Note: the PDK is modified. The flow below ran on IHP SG13G2 with a modified .lib file, in which the cells' delays, pin capacitances and power were randomly rescaled. The results are therefore not those of the original IHP SG13G2. The other PDK files (.lef, .gds, wire RC) are unchanged.

## config.mk

```make
export PLATFORM = ihp-sg13g2
export DESIGN_NAME = match_scoreboard
export DESIGN_NICKNAME = d
export VERILOG_FILES = /design/src/rtl/match_scoreboard.sv
export SDC_FILE = /design/constraint.sdc
export NUM_CORES = 1
export LEC_CHECK = 0
export BUFFER_PORTS_ARGS = -buffer_cell sg13g2_buf_2
export CAP_MARGIN = 40
export CORE_UTILIZATION = 39
export CTS_BUF_LIST = sg13g2_buf_2
export DETAILED_ROUTE_END_ITERATION = 8
export LIB_FILES = /design/modified/sg13g2_stdcell_typ_1p20V_25C.lib
export PLACE_DENSITY_LB_ADDON = 0.3
export SYNTH_ARGS = -nofsm -noshare
export SYNTH_HDL_FRONTEND = slang
export SYNTH_SLANG_ARGS = --single-unit
```

## constraint.sdc

```tcl
create_clock -name clk -period 5.5 [get_ports clk]
set_input_delay 1.375 -clock clk [delete_from_list [all_inputs] [get_ports clk]]
set_output_delay 1.375 -clock clk [all_outputs]
set_load 0.005 [all_outputs]
```

## src/rtl/match_scoreboard.sv

```systemverilog
`default_nettype none
// ============================================================================
// Module   : match_scoreboard
// Brief    : Best-of-N round/win/lose/draw scorekeeper with final verdict.
//            Optional streak tracking is enabled by defining SCORE_STREAK_EN.
// Revision : 1.0 - initial release
// ============================================================================
module match_scoreboard #(
    parameter int CNT_W      = 4,
    parameter int WIN_TARGET = 3,
    parameter int MAX_ROUNDS = 5
) (
    input  logic             clk,
    input  logic             resetn,
    input  logic             result_valid,
    input  logic [1:0]       matchresult,
    input  logic             new_game,
    output logic [CNT_W-1:0] round,
    output logic [CNT_W-1:0] win,
    output logic [CNT_W-1:0] lose,
    output logic [CNT_W-1:0] draw,
    output logic             game_over,
    output logic             over_pulse,
`ifdef SCORE_STREAK_EN
    output logic [CNT_W-1:0] cur_streak,
    output logic [CNT_W-1:0] best_streak,
`endif
    output logic [1:0]       final_result
);

    localparam logic [0:0]       S_PLAY         = 1'b0;
    localparam logic [0:0]       S_OVER         = 1'b1;
    localparam logic [1:0]       c_RES_NONE     = 2'b00;
    localparam logic [1:0]       c_RES_WIN      = 2'b01;
    localparam logic [1:0]       c_RES_DRAW     = 2'b10;
    localparam logic [1:0]       c_RES_LOSE     = 2'b11;
    localparam logic [CNT_W-1:0] c_CNT_MAX      = {CNT_W{1'b1}};
    localparam logic [CNT_W-1:0] c_WIN_TARGET   = CNT_W'(WIN_TARGET);
    localparam logic [CNT_W-1:0] c_MAX_ROUNDS   = CNT_W'(MAX_ROUNDS);

    generate
        if (!((WIN_TARGET >= 1) && (WIN_TARGET <= MAX_ROUNDS) &&
              (MAX_ROUNDS <= (2**CNT_W) - 1))) begin : g_bad_params
            $error("match_scoreboard: need 1 <= WIN_TARGET <= MAX_ROUNDS <= 2**CNT_W-1");
        end
    endgenerate

    function automatic logic [CNT_W-1:0] sat_inc(input logic [CNT_W-1:0] v);
        return (v == c_CNT_MAX) ? v : v + CNT_W'(1);
    endfunction

    logic [0:0]       r_state;
    logic [0:0]       w_state_nx;
    logic [CNT_W-1:0] r_round, r_win, r_lose, r_draw;
    logic [CNT_W-1:0] w_round_nx, w_win_nx, w_lose_nx, w_draw_nx;
    logic [1:0]       r_final, w_final_nx;
    logic             r_over_pulse;
    logic             w_accept;
    logic             w_end;

    // new_game has priority: a result arriving with it is discarded.
    assign w_accept = (r_state == S_PLAY) && result_valid &&
                      (matchresult != c_RES_NONE) && !new_game;

    always_comb begin
        w_round_nx = r_round;
        w_win_nx   = r_win;
        w_lose_nx  = r_lose;
        w_draw_nx  = r_draw;
        if (w_accept) begin
            w_round_nx = sat_inc(r_round);
            case (matchresult)
                c_RES_WIN:  w_win_nx  = sat_inc(r_win);
                c_RES_LOSE: w_lose_nx = sat_inc(r_lose);
                c_RES_DRAW: w_draw_nx = sat_inc(r_draw);
                default:    ;
            endcase
        end
    end

    // Termination is judged on the post-update counts of this same edge.
    always_comb begin
        w_end      = 1'b0;
        w_final_nx = c_RES_NONE;
        if (w_accept) begin
            if (w_win_nx == c_WIN_TARGET) begin
                w_end      = 1'b1;
                w_final_nx = c_RES_WIN;
            end else if (w_lose_nx == c_WIN_TARGET) begin
                w_end      = 1'b1;
                w_final_nx = c_RES_LOSE;
            end else if (w_round_nx == c_MAX_ROUNDS) begin
                w_end = 1'b1;
                if (w_win_nx > w_lose_nx)      w_final_nx = c_RES_WIN;
                else if (w_lose_nx > w_win_nx) w_final_nx = c_RES_LOSE;
                else                           w_final_nx = c_RES_DRAW;
            end
        end
    end

    // FSM: state register
    always_ff @(posedge clk or negedge resetn) begin
        if (!resetn) r_state <= S_PLAY;
        else         r_state <= w_state_nx;
    end

    // FSM: next-state logic
    always_comb begin
        w_state_nx = r_state;
        if (new_game)   w_state_nx = S_PLAY;
        else if (w_end) w_state_nx = S_OVER;
    end

    // FSM: outputs
    always_comb begin
        game_over    = (r_state == S_OVER);
        over_pulse   = r_over_pulse;
        final_result = r_final;
        round        = r_round;
        win          = r_win;
        lose         = r_lose;
        draw         = r_draw;
    end

    always_ff @(posedge clk or negedge resetn) begin
        if (!resetn) begin
            r_round      <= '0;
            r_win        <= '0;
            r_lose       <= '0;
            r_draw       <= '0;
            r_final      <= c_RES_NONE;
            r_over_pulse <= 1'b0;
        end else if (new_game) begin
            r_round      <= '0;
            r_win        <= '0;
            r_lose       <= '0;
            r_draw       <= '0;
            r_final      <= c_RES_NONE;
            r_over_pulse <= 1'b0;
        end else begin
            r_round      <= w_round_nx;
            r_win        <= w_win_nx;
            r_lose       <= w_lose_nx;
            r_draw       <= w_draw_nx;
            r_over_pulse <= w_end;
            if (w_end) r_final <= w_final_nx;
        end
    end

`ifdef SCORE_STREAK_EN
    logic [CNT_W-1:0] r_cur_streak, r_best_streak;
    logic [CNT_W-1:0] w_cur_nx, w_best_nx;

    always_comb begin
        w_cur_nx  = r_cur_streak;
        w_best_nx = r_best_streak;
        if (w_accept) begin
            if (matchresult == c_RES_WIN) w_cur_nx = sat_inc(r_cur_streak);
            else                          w_cur_nx = '0;
            if (w_cur_nx > r_best_streak) w_best_nx = w_cur_nx;
        end
    end

    always_ff @(posedge clk or negedge resetn) begin
        if (!resetn) begin
            r_cur_streak  <= '0;
            r_best_streak <= '0;
        end else if (new_game) begin
            r_cur_streak  <= '0;
            r_best_streak <= '0;
        end else begin
            r_cur_streak  <= w_cur_nx;
            r_best_streak <= w_best_nx;
        end
    end

    assign cur_streak  = r_cur_streak;
    assign best_streak = r_best_streak;
`endif

endmodule
`default_nettype wire

```

## ihp-sg13g2_excerpts/config.mk

```make
# Excerpt of ihp-sg13g2/config.mk
# The design's config.mk overrides what is set with ?=.
export DONT_USE_CELLS += \
sg13g2_lgcp_1 \
sg13g2_sighold \
sg13g2_slgcp_1 \
sg13g2_dfrbp_2
export MIN_ROUTING_LAYER    ?= Metal2
export MAX_ROUTING_LAYER    ?= Metal5
```

## ihp-sg13g2_excerpts/tech.lef

```lef
# Excerpt of ihp-sg13g2/lef/sg13g2_tech.lef
LAYER Metal2
  TYPE ROUTING ;
  DIRECTION VERTICAL ;
  PITCH 0.48 ;
  WIDTH 0.20 ;
END Metal2
LAYER Metal3
  TYPE ROUTING ;
  DIRECTION HORIZONTAL ;
  PITCH 0.42 ;
  WIDTH 0.20 ;
END Metal3
LAYER Metal4
  TYPE ROUTING ;
  DIRECTION VERTICAL ;
  PITCH 0.48 ;
  WIDTH 0.20 ;
END Metal4
LAYER Metal5
  TYPE ROUTING ;
  DIRECTION HORIZONTAL ;
  PITCH 0.42 ;
  WIDTH 0.20 ;
END Metal5
# Excerpt of ihp-sg13g2/lef/sg13g2_stdcell.lef
SITE CoreSite
  CLASS CORE ;
  SIZE 0.48 BY 3.78 ;
END CoreSite
```

## ihp-sg13g2_excerpts/setRC.tcl

```tcl
# Excerpt of ihp-sg13g2/setRC.tcl
# kohm/um and pF/um, for estimates until the routed wires are extracted.
set_layer_rc -layer Metal2 -resistance 2.53519E-03 -capacitance 1.69121E-04
set_layer_rc -layer Metal3 -resistance 1.54329E-03 -capacitance 1.82832E-04
set_layer_rc -layer Metal4 -resistance 6.31424E-04 -capacitance 1.66454E-04
set_layer_rc -layer Metal5 -resistance 6.84051E-04 -capacitance 8.57431E-05
set_wire_rc -signal -resistance 2.07259E-03 -capacitance 1.73072E-04
set_wire_rc -clock -resistance 2.48603E-03 -capacitance 1.44812E-04
```

## ihp-sg13g2_excerpts/modified/cells.lib

```liberty
/* modified .lib (not the original values) */
/* An excerpt, not the whole library; the values are the modified ones that the flow read. It holds,
   for a selection of cell families, the type with the most total area after synthesis of the first
   run. It also covers part of the worst setup path after layout of the first run. Delay tables are
   given for some arcs of that path, cut to the rows and columns near its slews and loads. The other
   tables are samples, cut to their first index points. Other cells, attributes and tables are
   omitted. */
/* /design/modified/sg13g2_stdcell_typ_1p20V_25C.lib (modified) */
library (sg13g2_stdcell_typ_1p20V_25C) {
  delay_model : table_lookup;
  capacitive_load_unit (1,pf);
  leakage_power_unit : "1pW";
  time_unit : "1ns";
  voltage_unit : "1V";
  nom_voltage : 1.2;
  power_lut_template (POWER_7x7ds1) {
    variable_1 : input_transition_time;
    variable_2 : total_output_net_capacitance;
  }
  lu_table_template (TIMING_DELAY_7x7ds1) {
    variable_1 : input_net_transition;
    variable_2 : total_output_net_capacitance;
  }
  power_lut_template (passive_POWER_7x1ds1) {
    variable_1 : input_transition_time;
  }
  cell (sg13g2_a21oi_1) {
    area : 9.072;
    cell_leakage_power : 93.8711;
    pin (Y) {
      direction : "output";
      function : "!((A1*A2)+B1)";
      timing () {
        related_pin : "A1";
        timing_sense : negative_unate;
        timing_type : combinational;
        cell_rise (TIMING_DELAY_7x7ds1) {
          index_1 ("0.0186, 0.0966, 0.174");
          index_2 ("0.001, 0.0234, 0.039");
          values ( \
            "0.0572304, 0.218018, 0.327858", \
            "0.0886303, 0.257618, 0.367975", \
            "0.105819, 0.290911, 0.402673" \
          );
        }
      }
    }
    pin (A1) {
      direction : "input";
      capacitance : 0.00286322;
    }
    pin (A2) {
      direction : "input";
      capacitance : 0.00289702;
    }
    pin (B1) {
      direction : "input";
      capacitance : 0.00273438;
    }
  }
  cell (sg13g2_and4_1) {
    area : 14.5152;
    cell_leakage_power : 179.253;
    pin (X) {
      direction : "output";
      function : "(A*B*C*D)";
      timing () {
        related_pin : "A";
        timing_sense : positive_unate;
        timing_type : combinational;
        cell_rise (TIMING_DELAY_7x7ds1) {
          index_1 ("0.0186, 0.0966");
          index_2 ("0.001, 0.0234, 0.039");
          values ( \
            "0.145642, 0.251712, 0.310039", \
            "0.184141, 0.291089, 0.349312" \
          );
        }
      }
    }
    pin (A) {
      direction : "input";
      capacitance : 0.00246456;
    }
    pin (B) {
      direction : "input";
      capacitance : 0.00259562;
    }
    pin (C) {
      direction : "input";
      capacitance : 0.00259084;
    }
    pin (D) {
      direction : "input";
      capacitance : 0.00259912;
    }
  }
  cell (sg13g2_buf_2) {
    area : 9.072;
    pin (X) {
      direction : "output";
      function : "A";
      timing () {
        related_pin : "A";
        timing_sense : positive_unate;
        timing_type : combinational;
        cell_fall (TIMING_DELAY_7x7ds1) {
          index_1 ("0.0186, 0.0966, 0.174");
          index_2 ("0.001, 0.0468, 0.078");
          values ( \
            "0.110496, 0.221848, 0.285448", \
            "0.176165, 0.28987, 0.353623", \
            "0.219339, 0.336492, 0.400522" \
          );
        }
      }
    }
    pin (A) {
      direction : "input";
      capacitance : 0.00272403;
    }
  }
  cell (sg13g2_buf_4) {
    area : 14.5152;
    cell_leakage_power : 401.451;
    pin (X) {
      direction : "output";
      function : "A";
    }
    pin (A) {
      direction : "input";
      capacitance : 0.00385024;
    }
  }
  cell (sg13g2_dfrbpq_1) {
    area : 48.9888;
    cell_leakage_power : 321.625;
    pin (Q) {
      direction : "output";
      function : "IQ";
      timing () {
        related_pin : "CLK";
        timing_sense : non_unate;
        timing_type : rising_edge;
        cell_rise (TIMING_DELAY_7x7ds1) {
          index_1 ("0.0186, 0.0966");
          index_2 ("0.001, 0.0234, 0.039");
          values ( \
            "0.262604, 0.372214, 0.444985", \
            "0.325723, 0.436299, 0.509265" \
          );
        }
      }
    }
    pin (CLK) {
      direction : "input";
      capacitance : 0.00304665;
      internal_power () {
        rise_power (passive_POWER_7x1ds1) {
          index_1 ("0.0186, 0.0966, 0.174");
          values ( \
            "0.00938978, 0.00906142, 0.00908386" \
          );
        }
      }
    }
    pin (D) {
      direction : "input";
      capacitance : 0.00156158;
    }
    pin (RESET_B) {
      direction : "input";
      capacitance : 0.00559533;
    }
    ff (IQ,IQN) {
      clear : "RESET_B'";
      clocked_on : "CLK";
      next_state : "D";
    }
  }
  cell (sg13g2_inv_1) {
    area : 5.4432;
    cell_leakage_power : 71.1936;
    pin (Y) {
      direction : "output";
      function : "!(A)";
      timing () {
        related_pin : "A";
        timing_sense : negative_unate;
        timing_type : combinational;
        cell_rise (TIMING_DELAY_7x7ds1) {
          index_1 ("0.0186, 0.0966");
          index_2 ("0.001, 0.0234, 0.039");
          values ( \
            "0.0250889, 0.103574, 0.156327", \
            "0.0485967, 0.155402, 0.210257" \
          );
        }
      }
    }
    pin (A) {
      direction : "input";
      capacitance : 0.0029248;
    }
  }
  cell (sg13g2_mux2_1) {
    area : 18.144;
    cell_leakage_power : 266.046;
    pin (X) {
      direction : "output";
      function : "(!S*A0)+(S*A1)";
      timing () {
        related_pin : "A1";
        timing_sense : positive_unate;
        timing_type : combinational;
        cell_fall (TIMING_DELAY_7x7ds1) {
          index_1 ("0.0186, 0.0966");
          index_2 ("0.001, 0.0234");
          values ( \
            "0.193017, 0.341818", \
            "0.256063, 0.40683" \
          );
        }
      }
    }
    pin (A0) {
      direction : "input";
      capacitance : 0.00294738;
    }
    pin (A1) {
      direction : "input";
      capacitance : 0.00305769;
    }
    pin (S) {
      direction : "input";
      capacitance : 0.00535333;
    }
  }
  cell (sg13g2_nand3_1) {
    area : 9.072;
    cell_leakage_power : 83.6974;
    pin (Y) {
      direction : "output";
      function : "!(A*B*C)";
      timing () {
        related_pin : "B";
        timing_sense : negative_unate;
        timing_type : combinational;
        cell_fall (TIMING_DELAY_7x7ds1) {
          index_1 ("0.0186, 0.0966");
          index_2 ("0.001, 0.0234");
          values ( \
            "0.0714418, 0.252782", \
            "0.106263, 0.298907" \
          );
        }
      }
      internal_power () {
        related_pin : "C";
        rise_power (POWER_7x7ds1) {
          index_1 ("0.0186, 0.0966, 0.174");
          index_2 ("0.001, 0.0234");
          values ( \
            "0.00202568, 0.00203595", \
            "0.00184282, 0.00194405", \
            "0.0018944, 0.00189547" \
          );
        }
      }
    }
    pin (A) {
      direction : "input";
      capacitance : 0.0037725;
    }
    pin (B) {
      direction : "input";
      capacitance : 0.00394243;
    }
    pin (C) {
      direction : "input";
      capacitance : 0.00390271;
    }
  }
  cell (sg13g2_nor2b_1) {
    area : 9.072;
    pin (Y) {
      direction : "output";
      function : "!(A+!B_N)";
      timing () {
        related_pin : "A";
        timing_sense : negative_unate;
        timing_type : combinational;
        cell_rise (TIMING_DELAY_7x7ds1) {
          index_1 ("0.0966, 0.174");
          index_2 ("0.001, 0.0234");
          values ( \
            "0.063497, 0.221662", \
            "0.0769718, 0.258114" \
          );
        }
      }
    }
    pin (A) {
      direction : "input";
      capacitance : 0.00324506;
    }
    pin (B_N) {
      direction : "input";
      capacitance : 0.00251518;
    }
  }
  cell (sg13g2_nor3_1) {
    area : 9.072;
    cell_leakage_power : 110.298;
    pin (Y) {
      direction : "output";
      function : "!(A+B+C)";
      internal_power () {
        related_pin : "C";
        rise_power (POWER_7x7ds1) {
          index_1 ("0.0186, 0.0966, 0.174");
          index_2 ("0.001, 0.0234, 0.039");
          values ( \
            "0.00387251, 0.00429848, 0.0042901", \
            "0.00369653, 0.00401881, 0.00403847", \
            "0.00385005, 0.00394611, 0.00396653" \
          );
        }
      }
    }
    pin (A) {
      direction : "input";
      capacitance : 0.00334219;
    }
    pin (B) {
      direction : "input";
      capacitance : 0.00335471;
    }
    pin (C) {
      direction : "input";
      capacitance : 0.00321762;
    }
  }
  cell (sg13g2_o21ai_1) {
    area : 9.072;
    cell_leakage_power : 107.644;
    pin (Y) {
      direction : "output";
      function : "!((A1+A2)*B1)";
      timing () {
        related_pin : "A1";
        timing_sense : negative_unate;
        timing_type : combinational;
        cell_rise (TIMING_DELAY_7x7ds1) {
          index_1 ("0.0186, 0.0966, 0.174");
          index_2 ("0.001, 0.0234, 0.039");
          values ( \
            "0.0835519, 0.279534, 0.41373", \
            "0.119185, 0.32004, 0.45459", \
            "0.142355, 0.354706, 0.489749" \
          );
        }
      }
    }
    pin (A1) {
      direction : "input";
      capacitance : 0.00316926;
    }
    pin (A2) {
      direction : "input";
      capacitance : 0.00314016;
    }
    pin (B1) {
      direction : "input";
      capacitance : 0.00301705;
    }
  }
  cell (sg13g2_or2_1) {
    area : 9.072;
    cell_leakage_power : 120.64;
    pin (X) {
      direction : "output";
      function : "(A+B)";
      timing () {
        related_pin : "A";
        timing_sense : positive_unate;
        timing_type : combinational;
        cell_rise (TIMING_DELAY_7x7ds1) {
          index_1 ("0.0966, 0.174, 0.3294");
          index_2 ("0.001, 0.0234, 0.039");
          values ( \
            "0.104754, 0.179231, 0.227936", \
            "0.131597, 0.207048, 0.255706", \
            "0.170451, 0.248025, 0.296568" \
          );
        }
      }
    }
    pin (A) {
      direction : "input";
      capacitance : 0.00239469;
    }
    pin (B) {
      direction : "input";
      capacitance : 0.00222821;
    }
  }
  cell (sg13g2_xnor2_1) {
    area : 14.5152;
    cell_leakage_power : 153.866;
    pin (Y) {
      direction : "output";
      function : "!(A^B)";
      timing () {
        related_pin : "A";
        timing_sense : non_unate;
        timing_type : combinational;
        cell_rise (TIMING_DELAY_7x7ds1) {
          index_1 ("0.0186, 0.0966, 0.174");
          index_2 ("0.001, 0.0234");
          values ( \
            "0.0576599, 0.1976", \
            "0.0868541, 0.231698", \
            "0.10499, 0.261149" \
          );
        }
      }
    }
    pin (A) {
      direction : "input";
      capacitance : 0.00612775;
    }
    pin (B) {
      direction : "input";
      capacitance : 0.00554626;
    }
  }
}
```

The following results are with the modified .lib, not the original.
* Yosys cells after proc, flatten, opt, wreduce, memory -nomap -nowiden *
Index checks and enable logic that the tools add are counted.

operators by class
  shift operators = 0
  bitwise operators = 1
  $lt $le $gt $ge = 2
  div/mod/pow operators = 0
  add/sub/neg operators = 4
  eq/ne operators = 11
  mux-type cells = 30
  multiply operators = 0
  reduce and logical (&&, ||, !) cells = 9

operators with widths
  cell                   count
  $mux W4                15
  $add A4 B1 Y4 const B  4
  $eq A4 B4 Y1 const B   4
  $mux W2                7
  $eq A4 B2 Y1 const B   2
  $gt A4 B4 Y1           2
  $mux W1                8
  $reduce_bool A2 Y1     4
  $eq A2 B2 Y1 const B   2
  $eq A4 B3 Y1 const B   1
  $logic_and A1 B1 Y1    3
  $reduce_and A3 Y1      1
  $eq A2 B1 Y1 const B   1
  $ne A2 B2 Y1 const B   1
  $logic_not A1 Y1       1
  $not A1 Y1             1

storage, ports and cells
  register bits = 20
  RAM bits = 0
  bits in read-only memories = 0
  input port bits = 6
  memories = 0
  latch bits = 0

* Depth between registers and ports, before layout *
Gate-level depths: netlist of the first run.

  depth after elaboration = 14
  mapped depth = 7

* Least setup slack after synthesis of the first run *
Ideal clock, no wire load.

  kind = input -> register
  start = input new_game
  end = register r_final[0], in the netlist final_result[0]
  arrival time = 2859 ps
  cell stages on the path = 7
  path slack = 2416 ps
  cell sequence = nand2b_2 > nor4_2 > mux2_2 > xnor2_1 > and4_1 > nand3_1 > mux2_1

between the ends
  longest elaborated chain between the ends = 12

RTL lines
  what                  RTL line  source
  from (decl)           17        input logic new_game,
  $logic_not A1 Y1      63        (matchresult != c_RES_NONE) && !new_game;
  $logic_and A1 B1 Y1   63
  $mux W4               70        if (w_accept) begin
  $gt A4 B4 Y1          95        else if (w_lose_nx > w_win_nx) w_final_nx = c_RES_LOSE;
  $mux W1               95
  $mux W2               94        if (w_win_nx > w_lose_nx) w_final_nx = c_RES_WIN;
  $mux W2               92        end else if (w_round_nx == c_MAX_ROUNDS) begin
  $mux W2               89        end else if (w_lose_nx == c_WIN_TARGET) begin
  $mux W2               86        if (w_win_nx == c_WIN_TARGET) begin
  $mux W2               85        if (w_accept) begin
  $mux W2               146       if (w_end) r_final <= w_final_nx;
  $mux W2               133       end else if (new_game) begin
  to (signal assigned)  131       r_final <= c_RES_NONE;
  to (signal assigned)  138       r_final <= c_RES_NONE;
  to (signal assigned)  146
  to (decl)             56        logic [1:0] r_final, w_final_nx;

Parallel ways exist; a longest one is shown, timed or not. The select of a mux whose other input is x is not followed.
A chain may end at the register's enable or synchronous reset.

* Worst setup path after layout of the first run *
Ends and elaborated chain as after synthesis.

* The excerpt's cells in the synthesized netlist of the first run *
instances and area
  cell                           count  area of all instances (um^2)
  dfrbpq_1                       20     979.8
  nand3_1                        13     117.9
  nor3_1                         12     108.9
  a21oi_1                        11     99.8
  mux2_1                         5      90.7
  xnor2_1                        6      87.1
  nor2b_1                        9      81.6
  o21ai_1                        7      63.5
  and4_1                         4      58.1
  inv_1                          10     54.4
  buf_4                          1      14.5
  or2_1                          1      9.1
  types not in the excerpt (13)  36     362.9
  all cells                      135    2128.3

* Slew, load and delay along the final worst setup path of the first run *
Extracted parasitics: loads include the wires, and delays are computed at the effective capacitance, not at the whole load.

launch
  kind = input -> register
  input arrival = 1.3750 ns

arcs
  cell     timing arc  edge in and out  input wire delay (ns)  input transition (ns)  fanout  load capacitance (pF)  arc delay (ns)
  buf_2    A -> X      fall -> fall     0.0000                 0.0000                 5       0.0183                 0.1366
  buf_1    A -> X      fall -> fall     0.0002                 0.0711                 5       0.0215                 0.2284
  nor2b_1  A -> Y      fall -> rise     0.0001                 0.1361                 2       0.0087                 0.1290
  and4_1   D -> X      rise -> rise     0.0001                 0.1134                 3       0.0140                 0.2822
  mux2_1   S -> X      rise -> rise     0.0001                 0.1040                 5       0.0230                 0.3667
  or2_1    A -> X      rise -> rise     0.0003                 0.2087                 2       0.0071                 0.1610
  and4_1   A -> X      rise -> rise     0.0000                 0.0494                 1       0.0050                 0.1801
  nand3_1  B -> Y      rise -> fall     0.0000                 0.0616                 1       0.0039                 0.1149
  mux2_1   A1 -> X     fall -> fall     0.0000                 0.0952                 1       0.0024                 0.2645

end of the path
  arrival time = 3.2393 ns
  required time = 5.7060 ns
  path slack = 2.4667 ns

The following results are with the modified .lib, not the original.
==> reports/metrics.cfg, run 1 <==
[critical_path]
worstPathRequired_ns=5.71
cp_max_fo=5
cp.arrival_ns=3.24
reg2reg_from=game_over
crit_family=simple AND/OR/NAND/NOR gates
critPathCaptureType=flop
critPathLaunchType=input port
cp-startpoint=new_game
path_buf_inv=2
path_class=in2reg
cpMaxStageDelayCell=mux2_1
slowest_delay_ns=0.37
cp_cell_sequence=buf_2 -> buf_1 -> nor2b_1 -> and4_1 -> mux2_1 -> or2_1 -> and4_1 -> nand3_1 -> mux2_1

[sta]
worstMarginPinSlew_ns=0.470
max_freq_mhz=330
finalHoldViolations=0
fin_crit_ns=3.03
relSlewSlack_pct=81.2
holdWs_ns=0.594
fin_crit_sh_pct=55.2
fin_ws_ns=2.47
drv_slew=0
setup_violations=0
finalClockSkew_ns=0.0176
drv_fanout=0
setup_tns_ns=0
rsz0062_at_grt=false

[route]
wirelength_metal2_um=2190
metal3_length_um=1720
drt-initial-drc-count=89
num_vias=1077
drcViolationCount=0
vias_per_cell=6.41
dr.pass1.iters=4
top_layer=Metal4
wl_metal4_um=105
ant_nets=0
routedWlPerCell_um=23.9
wl_um=4010

[place]
io_buffers=25
gp_congestion=0.470
place_ws_ns=2.05
dpl.hpwl_um=3120

[clocking]
clk_pin_slew_worst_paths_ns=0.11
cts_sinks=20
ctsHtreeMaxLevel=2
clk_latency_ns=0.39
cts-root-buf=buf_2
cts_setup_buffers=0
cts.repair.resized=0
cts_buffers=5
clockBufferDepth=2
cts_tree=built
cts_hold_buf=0

[floorplan]
start_util_pct=40.4
std_cell_rows=19
ioPinCount=26
n_tap_cell=0
die_w_um=109
die_y_um=109
core_region_area_sq_um=5270
die_area_sq_um=11900

[logic_synthesis]
synth_area_sq_um=2130
syn-num-nets=141
syn_inst=135
yosys_warnings=1
synth_cell_types=25
syn_area_per_cell_sq_um=15.8
synth_seq_area_share_pct=46.0
synth-seq-cells=20

[global_routing]
grt_max_degree=9
grt_pass1_wl_um=6640
grt_pass1_vias=1069
antenna_found_initial=0
gr-usage-all-layers_pct=5.01
grt_overflow_total=0

[final_layout]
n_fill_cell=338
final_common_cell=buf_2
layout-drive-gt1-share_pct=20.8
diodes=0
final_util_pct=45.8
layout_common_cells=buf_2, dfrbpq_1, nand3_1, nor3_1, a21oi_1
areaGrowthSynthToFinish_pct=13.5
fin_nets=176

[run_status]
outcome=finished clean

[power]
ir_drop_mv=0.507
power-per-cell-area_nw_per_um2=96.5
p_int_w=0.000191
switching_share_pct=18.1
clkPwrFrac_pct=21.6
leakage_nw=223
power_frac_seq_pct=71.7
comb_power_share_pct=6.7
p_switching_w=0.0000422

[run]
maxCapViolations=0

[hold_path]
hold_start=round[3]
hold_path.class=reg2reg

==> cell type report <==
cell class	count	area, sq um	area share [%]
clock buffers	5	45.4	1.88
flip-flops and latches	20	980	40.6
multi-input cells	103	1070	44.4
inverters	10	54.4	2.25
repair buffers	30	263	10.9
==> power groups by stage <==
stage	combinational, W	clock, W	sequential (W)
after floorplan	0.00000830	0	0.000172
after global placement	0.0000154	0	0.000172
after detailed placement	0.0000156	0	0.000172
after CTS	0.0000157	0.0000528	0.000167
after global routing	0.0000174	0.0000585	0.000167
final	0.0000156	0.0000504	0.000167
==> per-layer routing <==
| layer | GRT usage [%] | up-vias |
|---|---|---|
| Metal1 | - | 558 |
| Metal2 | 13.0 | 492 |
| Metal3 | 7.76 | 27 |
| Metal4 | 0 | 0 |
| Metal5 | 0 | - |
==> metrics by stage <==
| stage | power [W] | cells | cell area, sq um |
|---|---|---|---|
| after detailed placement | 0.000188 | 163 | 2370 |
| after global placement | 0.000187 | 163 | 2370 |
| after CTS | 0.000235 | 168 | 2410 |
| after floorplan | 0.000180 | 135 | 2130 |
| after global routing | 0.000243 | 168 | 2410 |
| final | 0.000233 | 168 | 2410 |
==> sequential cells by signal, indices dropped and copies added, names as in the netlist <==
signal        count
lose              4
round             4
final_result      2
win               4
game_over         1
draw              4
over_pulse        1
==> logic make-up (layout without fill, tap and decap cells) <==
group | Yosys count | after routing | synth area share [%]
multiplexers | 6 | 6 | 5.20
AND/OR/NAND/NOR | 72 | 72 | 32.8
buffers and inverters | 12 | 45 | 3.58
XOR/XNOR | 6 | 6 | 4.09
flip-flops | 20 | 20 | 46.0
AO/OA/AOI/OAI | 19 | 19 | 8.27
==> synthesized netlist by cell type, drive strengths merged <==
library cell | instances | area share [%]
a21o | 1 | 0.60
a21oi | 11 | 4.7
and2 | 3 | 1.3
and4 | 4 | 2.7
buf | 2 | 1.0
dfrbpq | 20 | 46
inv | 10 | 2.6
mux2 | 6 | 5.2
nand2 | 3 | 1.0
nand2b | 8 | 3.9
nand3 | 13 | 5.5
nand3b | 2 | 1.2
nand4 | 3 | 1.5
nor2 | 10 | 3.4
nor2b | 9 | 3.8
nor3 | 13 | 5.9
nor4 | 3 | 2.0
o21ai | 7 | 3.0
or2 | 1 | 0.43
xnor2 | 6 | 4.1
==> worst paths after layout <==
| kind | end | cells past startpoint | slack [ns] |
|---|---|---|---|
| setup / recovery | final_result[0] | 9 | 2.47 |
| hold reg to reg | round[3] | 2 | 0.59 |
| hold / removal | round[3] | 2 | 0.59 |
| setup reg to reg | final_result[0] | 7 | 3.11 |
| min in group asynchronous | win[0] | 1 | 1.46 |
| max in group asynchronous | lose[0] | 3 | 2.96 |
==> worst register-to-register path, stage by stage (launching register included) <==
cell and delay (ns):
dfrbpq_1 0.39, nand2b_2 0.28, nor3_1 0.25, mux2_1 0.51, o21ai_1 0.15, and4_1 0.26, nand3_1 0.11, mux2_1 0.26
Power figures use the tool's default switching activity.
==> run 2, diff against run 1 <==
clock period = 2.8 ns   (was 5.5 ns; I/O delays follow)
The following results are with the modified .lib, not the original.
==> reports/metrics.cfg, run 2 (same netlist as run 1, synthesis figures left out) <==
[run_status]
outcome=finished clean

[floorplan]
start_util_pct=40.4  ; unchanged
die_y_um=109  ; unchanged
n_tap_cell=0  ; unchanged
die_w_um=109  ; unchanged
std_cell_rows=19  ; unchanged
ioPinCount=26  ; unchanged
core_region_area_sq_um=5270  ; unchanged
die_area_sq_um=11900  ; unchanged

[final_layout]
layout_common_cells=buf_2, dfrbpq_1, nand3_1, nor3_1, buf_1
final_common_cell=buf_2
layout-drive-gt1-share_pct=20.0  ; -0.83 points
areaGrowthSynthToFinish_pct=15.9
n_fill_cell=328  ; -3.0%
diodes=0  ; unchanged
final_util_pct=46.7  ; +0.96 points
register_area_sq_um=980  ; unchanged
fin_nets=183  ; +4.0%
multi_input_area_sq_um=1070  ; unchanged

[clocking]
cts_tree=built
cts_hold_buf=0  ; unchanged
clk_latency_ns=0.40  ; about the same
cts-root-buf=buf_2
clk_pin_slew_worst_paths_ns=0.13  ; +0.02 ns
cts_buffers=5  ; unchanged
ctsHtreeMaxLevel=2  ; unchanged
cts.repair.resized=0  ; unchanged
clockBufferDepth=2  ; unchanged
cts_sinks=20  ; unchanged
cts_setup_buffers=0  ; unchanged

[global_routing]
grt_max_degree=9  ; unchanged
antenna_found_initial=0  ; unchanged
grt_pass1_wl_um=6590  ; -0.75%
grt_overflow_total=0  ; unchanged
gr-usage-all-layers_pct=5.03  ; +0.017 points
grt_pass1_vias=1065  ; -0.37%

[critical_path]
slowest_delay_ns=0.47  ; +0.10 ns
cp_cell_sequence=buf_2 -> nand2b_2 -> nor3_1 -> mux2_1 -> xnor2_1 -> and4_1 -> nand3_1 -> mux2_1
cp_max_fo=7  ; +2
critPathCaptureType=flop
worstPathRequired_ns=3.00  ; -2.71 ns
path_class=in2reg
cpMaxStageDelayCell=mux2_1
critPathLaunchType=input port
path_common_cell=mux2_1
cp.arrival_ns=2.54  ; -0.70 ns

[sta]
max_freq_mhz=427
fin_crit_sh_pct=83.6
setup_violations=0  ; unchanged
setup_tns_ns=0  ; unchanged
rsz0062_at_grt=false
drv_slew=0  ; unchanged
finalClockSkew_ns=0.0198  ; +0.00224 ns
drv_fanout=0  ; unchanged
relSlewSlack_pct=83.0  ; +1.7 points
worstMarginPinSlew_ns=0.427  ; -0.0435 ns
fin_crit_ns=2.34
fin_ws_ns=0.458  ; -2.01 ns
finalHoldViolations=0  ; unchanged

[run]
maxCapViolations=0  ; unchanged

[power]
leakage_nw=220  ; -1.4%
power-per-cell-area_nw_per_um2=187  ; +94%
ir_drop_mv=1.37  ; +170%

[route]
vias_per_cell=5.92  ; -7.7%
num_vias=1036  ; -3.8%
wl_um=4000  ; -0.22%
dr.pass1.iters=4  ; unchanged
routedWlPerCell_um=22.9  ; -4.2%
ant_nets=0  ; unchanged
drt-initial-drc-count=67  ; -25%
drcViolationCount=0  ; unchanged

[place]
io_buffers=25  ; unchanged
gp_congestion=0.470  ; about the same
dpl.hpwl_um=3130  ; +0.53%
place_ws_ns=0.0827  ; -1.97 ns

[hold_path]
hold_path.class=in2reg

## run 2: cell count changes in the layout (fill, tap and decap cells not counted), sizes merged
cell	before	now
buf	35	42
## run 2: layout make-up
cell class,instances,share of cell area (%)
multi-input combinational,103,43.5
sequential,20,39.7
timing repair buffer,37,12.7
inverter,10,2.21
clock buffer,5,1.84
## run 2: metrics by stage
stage	instances	instance area, sq um	hold slack (ns)	power [W]
final	175	2470	0.563	0.000461
after global routing	175	2470	0.517	0.000479
after CTS	175	2470	0.542	0.000464
after detailed placement	170	2420	0.544	0.000370
after global placement	170	2420	0.526	0.000369
after floorplan	135	2130	0.512	0.000354
## run 2: where the power goes
group,internal [W],switching (W),total [W]
registers,0.000325,0.00000314,0.000328
clock network,0.0000376,0.0000639,0.000102
logic,0.0000127,0.0000189,0.0000316
total,0.000375,0.0000859,0.000461
## run 2: path summary, 6_finish.rpt
kind / cells past startpoint / slack (ns) / start / to
worst max-delay path: 8 / 0.46 / new_game / final_result[0]
worst min-delay path: 2 / 0.56 / new_game / draw[0]
worst max register to register: 7 / 0.53 / game_over / final_result[0]
worst min register to register: 2 / 0.59 / round[3] / round[3]
max in group asynchronous: 2 / 1.43 / resetn / final_result[0]
min in group asynchronous: 1 / 0.72 / resetn / round[0]
## run 2: routing by layer
layer   vias to the layer above  track usage [%]  routed length (um)
Metal5                        -                0                   0
Metal4                        0                0                 120
Metal3                       14             7.55                1770
Metal2                      454             13.3                2110
Metal1                      568                -                   -
## run 2: critical path, delay by kind of cell
kind	cells	cell delay (ns)
buffers and inverters	1	0.17
AND/OR/NAND/NOR	4	0.78
XOR/XNOR	1	0.16
multiplexers	2	0.74
==> run 3, diff against run 2 <==
clock period = 2.2 ns   (was 2.8 ns; I/O delays follow)
The following results are with the modified .lib, not the original.
==> reports/metrics.cfg, run 3 (same netlist as run 1, synthesis figures left out) <==
[global_routing]
antenna_found_initial=0  ; unchanged
grt_overflow_total=0  ; unchanged
grt_max_degree=9  ; unchanged
grt_pass1_wl_um=6820  ; +3.5%
gr-usage-all-layers_pct=5.15  ; +0.12 points
grt_pass1_vias=1143  ; +7.3%

[final_layout]
final_common_cell=buf_2
n_fill_cell=327  ; -0.30%
layout_common_cells=buf_2, buf_1, dfrbpq_1, nand3_1, a21oi_1
diodes=0  ; unchanged
areaGrowthSynthToFinish_pct=25.7
final_util_pct=50.7  ; +4.0 points
fin_nets=207  ; +13%
layout-drive-gt1-share_pct=24.1  ; +4.1 points

[critical_path]
cpMaxStageDelayCell=dfrbpq_2
cp_cell_sequence=nand2b_2 -> buf_2 -> nor4_1 -> nor2b_1 -> o21ai_1 -> buf_1 -> nand4_1 -> a21o_1 -> nand3_1
critPathCaptureType=flop
worstPathRequired_ns=2.40  ; -0.60 ns
cp.arrival_ns=2.29  ; -0.25 ns
r2r_end=final_result[1]
slowest_delay_ns=0.37  ; -0.10 ns
cp_max_fo=5  ; -2
reg2reg_from=game_over
path_class=reg2reg
reg2reg_slack_ns=0.11  ; -0.42 ns
worstRegToRegCells=9  ; +2
critPathLaunchType=flop

[route]
drcViolationCount=0  ; unchanged
vias_per_cell=5.68  ; -4.0%
routedWlPerCell_um=20.7  ; -9.4%
wl_um=4120  ; +3.1%
num_vias=1131  ; +9.2%
wirelength_metal2_um=2300  ; +9.3%
dr.pass1.iters=4  ; unchanged
wl_metal4_um=122  ; +1.7%
metal3_length_um=1700  ; -4.1%
ant_nets=0  ; unchanged
drt-initial-drc-count=69  ; +3.0%

[clocking]
clockBufferDepth=2  ; unchanged
cts_sinks=20  ; unchanged
cts_hold_buf=0  ; unchanged
clk_latency_ns=0.39  ; about the same
clk_pin_slew_worst_paths_ns=0.11  ; -0.02 ns
ctsHtreeMaxLevel=2  ; unchanged
cts_buffers=5  ; unchanged
cts-root-buf=buf_2
cts_tree=built

[place]
dpl.hpwl_um=3340  ; +6.6%
gp_congestion=0.498  ; +6.0%
io_buffers=25  ; unchanged

[sta]
finalClockSkew_ns=0.0135  ; -0.00630 ns
finalHoldViolations=0  ; unchanged
setup_tns_ns=0  ; unchanged
max_freq_mhz=479
rsz0062_at_grt=true
relSlewSlack_pct=83.3  ; +0.33 points
worstMarginPinSlew_ns=0.418  ; -0.00830 ns
drv_slew=0  ; unchanged
fin_crit_sh_pct=95.0
setup_violations=0  ; unchanged
drv_fanout=0  ; unchanged
fin_crit_ns=2.09
holdWs_ns=0.599  ; +0.0358 ns

[floorplan]
ioPinCount=26  ; unchanged
core_region_area_sq_um=5270  ; unchanged
die_w_um=109  ; unchanged
n_tap_cell=0  ; unchanged
std_cell_rows=19  ; unchanged
die_area_sq_um=11900  ; unchanged
start_util_pct=40.4  ; unchanged
die_y_um=109  ; unchanged

[power]
leakage_nw=207  ; -6.0%
ir_drop_mv=1.28  ; -6.3%
power-per-cell-area_nw_per_um2=220  ; +17%

[run_status]
outcome=finished clean

[hold_path]
hold_path.class=in2async

[run]
maxCapViolations=0  ; unchanged

run 3: area by class of cell:
class / count / area [sq um] / share of cell area, %
inverters: 10 / 54.4 / 2.04
clock buffers: 5 / 45.4 / 1.70
multi-input cells: 103 / 1090 / 40.7
repair buffers: 61 / 504 / 18.9
flip-flops and latches: 20 / 982 / 36.7
run 3: metal layers:
layer | vias to the layer above | part of all wire [%] | GRT usage, %
Metal1 | 617 | - | -
Metal2 | 492 | 56 | 13.7
Metal3 | 22 | 41 | 7.73
Metal4 | 0 | 3.0 | 0
Metal5 | - | 0 | 0
run 3: critical path, delay by kind of cell, from the launching register on:
kind,cells,cell delay (ns)
simple gates,5,0.76
buf+inv,2,0.42
flops,1,0.37
compound gates,2,0.36
run 3: power by group:
part           switching [W]  total [W]  internal (W)
clock network      0.0000766   0.000124     0.0000477
logic              0.0000260  0.0000460     0.0000199
registers         0.00000348   0.000417      0.000414
total               0.000106   0.000588      0.000482
run 3: worst max path at each step:
| stage | slack, ns | from | endpoint |
|---|---|---|---|
| final | 0.11 | game_over | final_result[1] |
| after detailed placement | -0.27 | new_game | final_result[1] |
| after CTS | 0.005 | game_over | final_result[1] |
| after global placement | -0.23 | matchresult[0] | final_result[1] |
| after floorplan | -0.03 | result_valid | final_result[0] |
| after global routing | -0.02 | game_over | final_result[1] |
run 3: through the flow:
step	setup WS, ns	cell area [sq um]	total power (W)	instances
2_1_floorplan	-0.0262	2130	0.000451	135
3_3_place_gp	-0.226	2590	0.000474	193
3_5_place_dp	-0.274	2590	0.000475	193
4_1_cts	0.00522	2640	0.000592	198
5_1_grt	-0.0194	2670	0.000612	199
6_report	0.111	2670	0.000588	199
run 3: repair_timing:
item                       4_1_cts  5_1_grt
resized for setup                0        9
setup buffers                    0        1
setup endpoints to repair        0        4
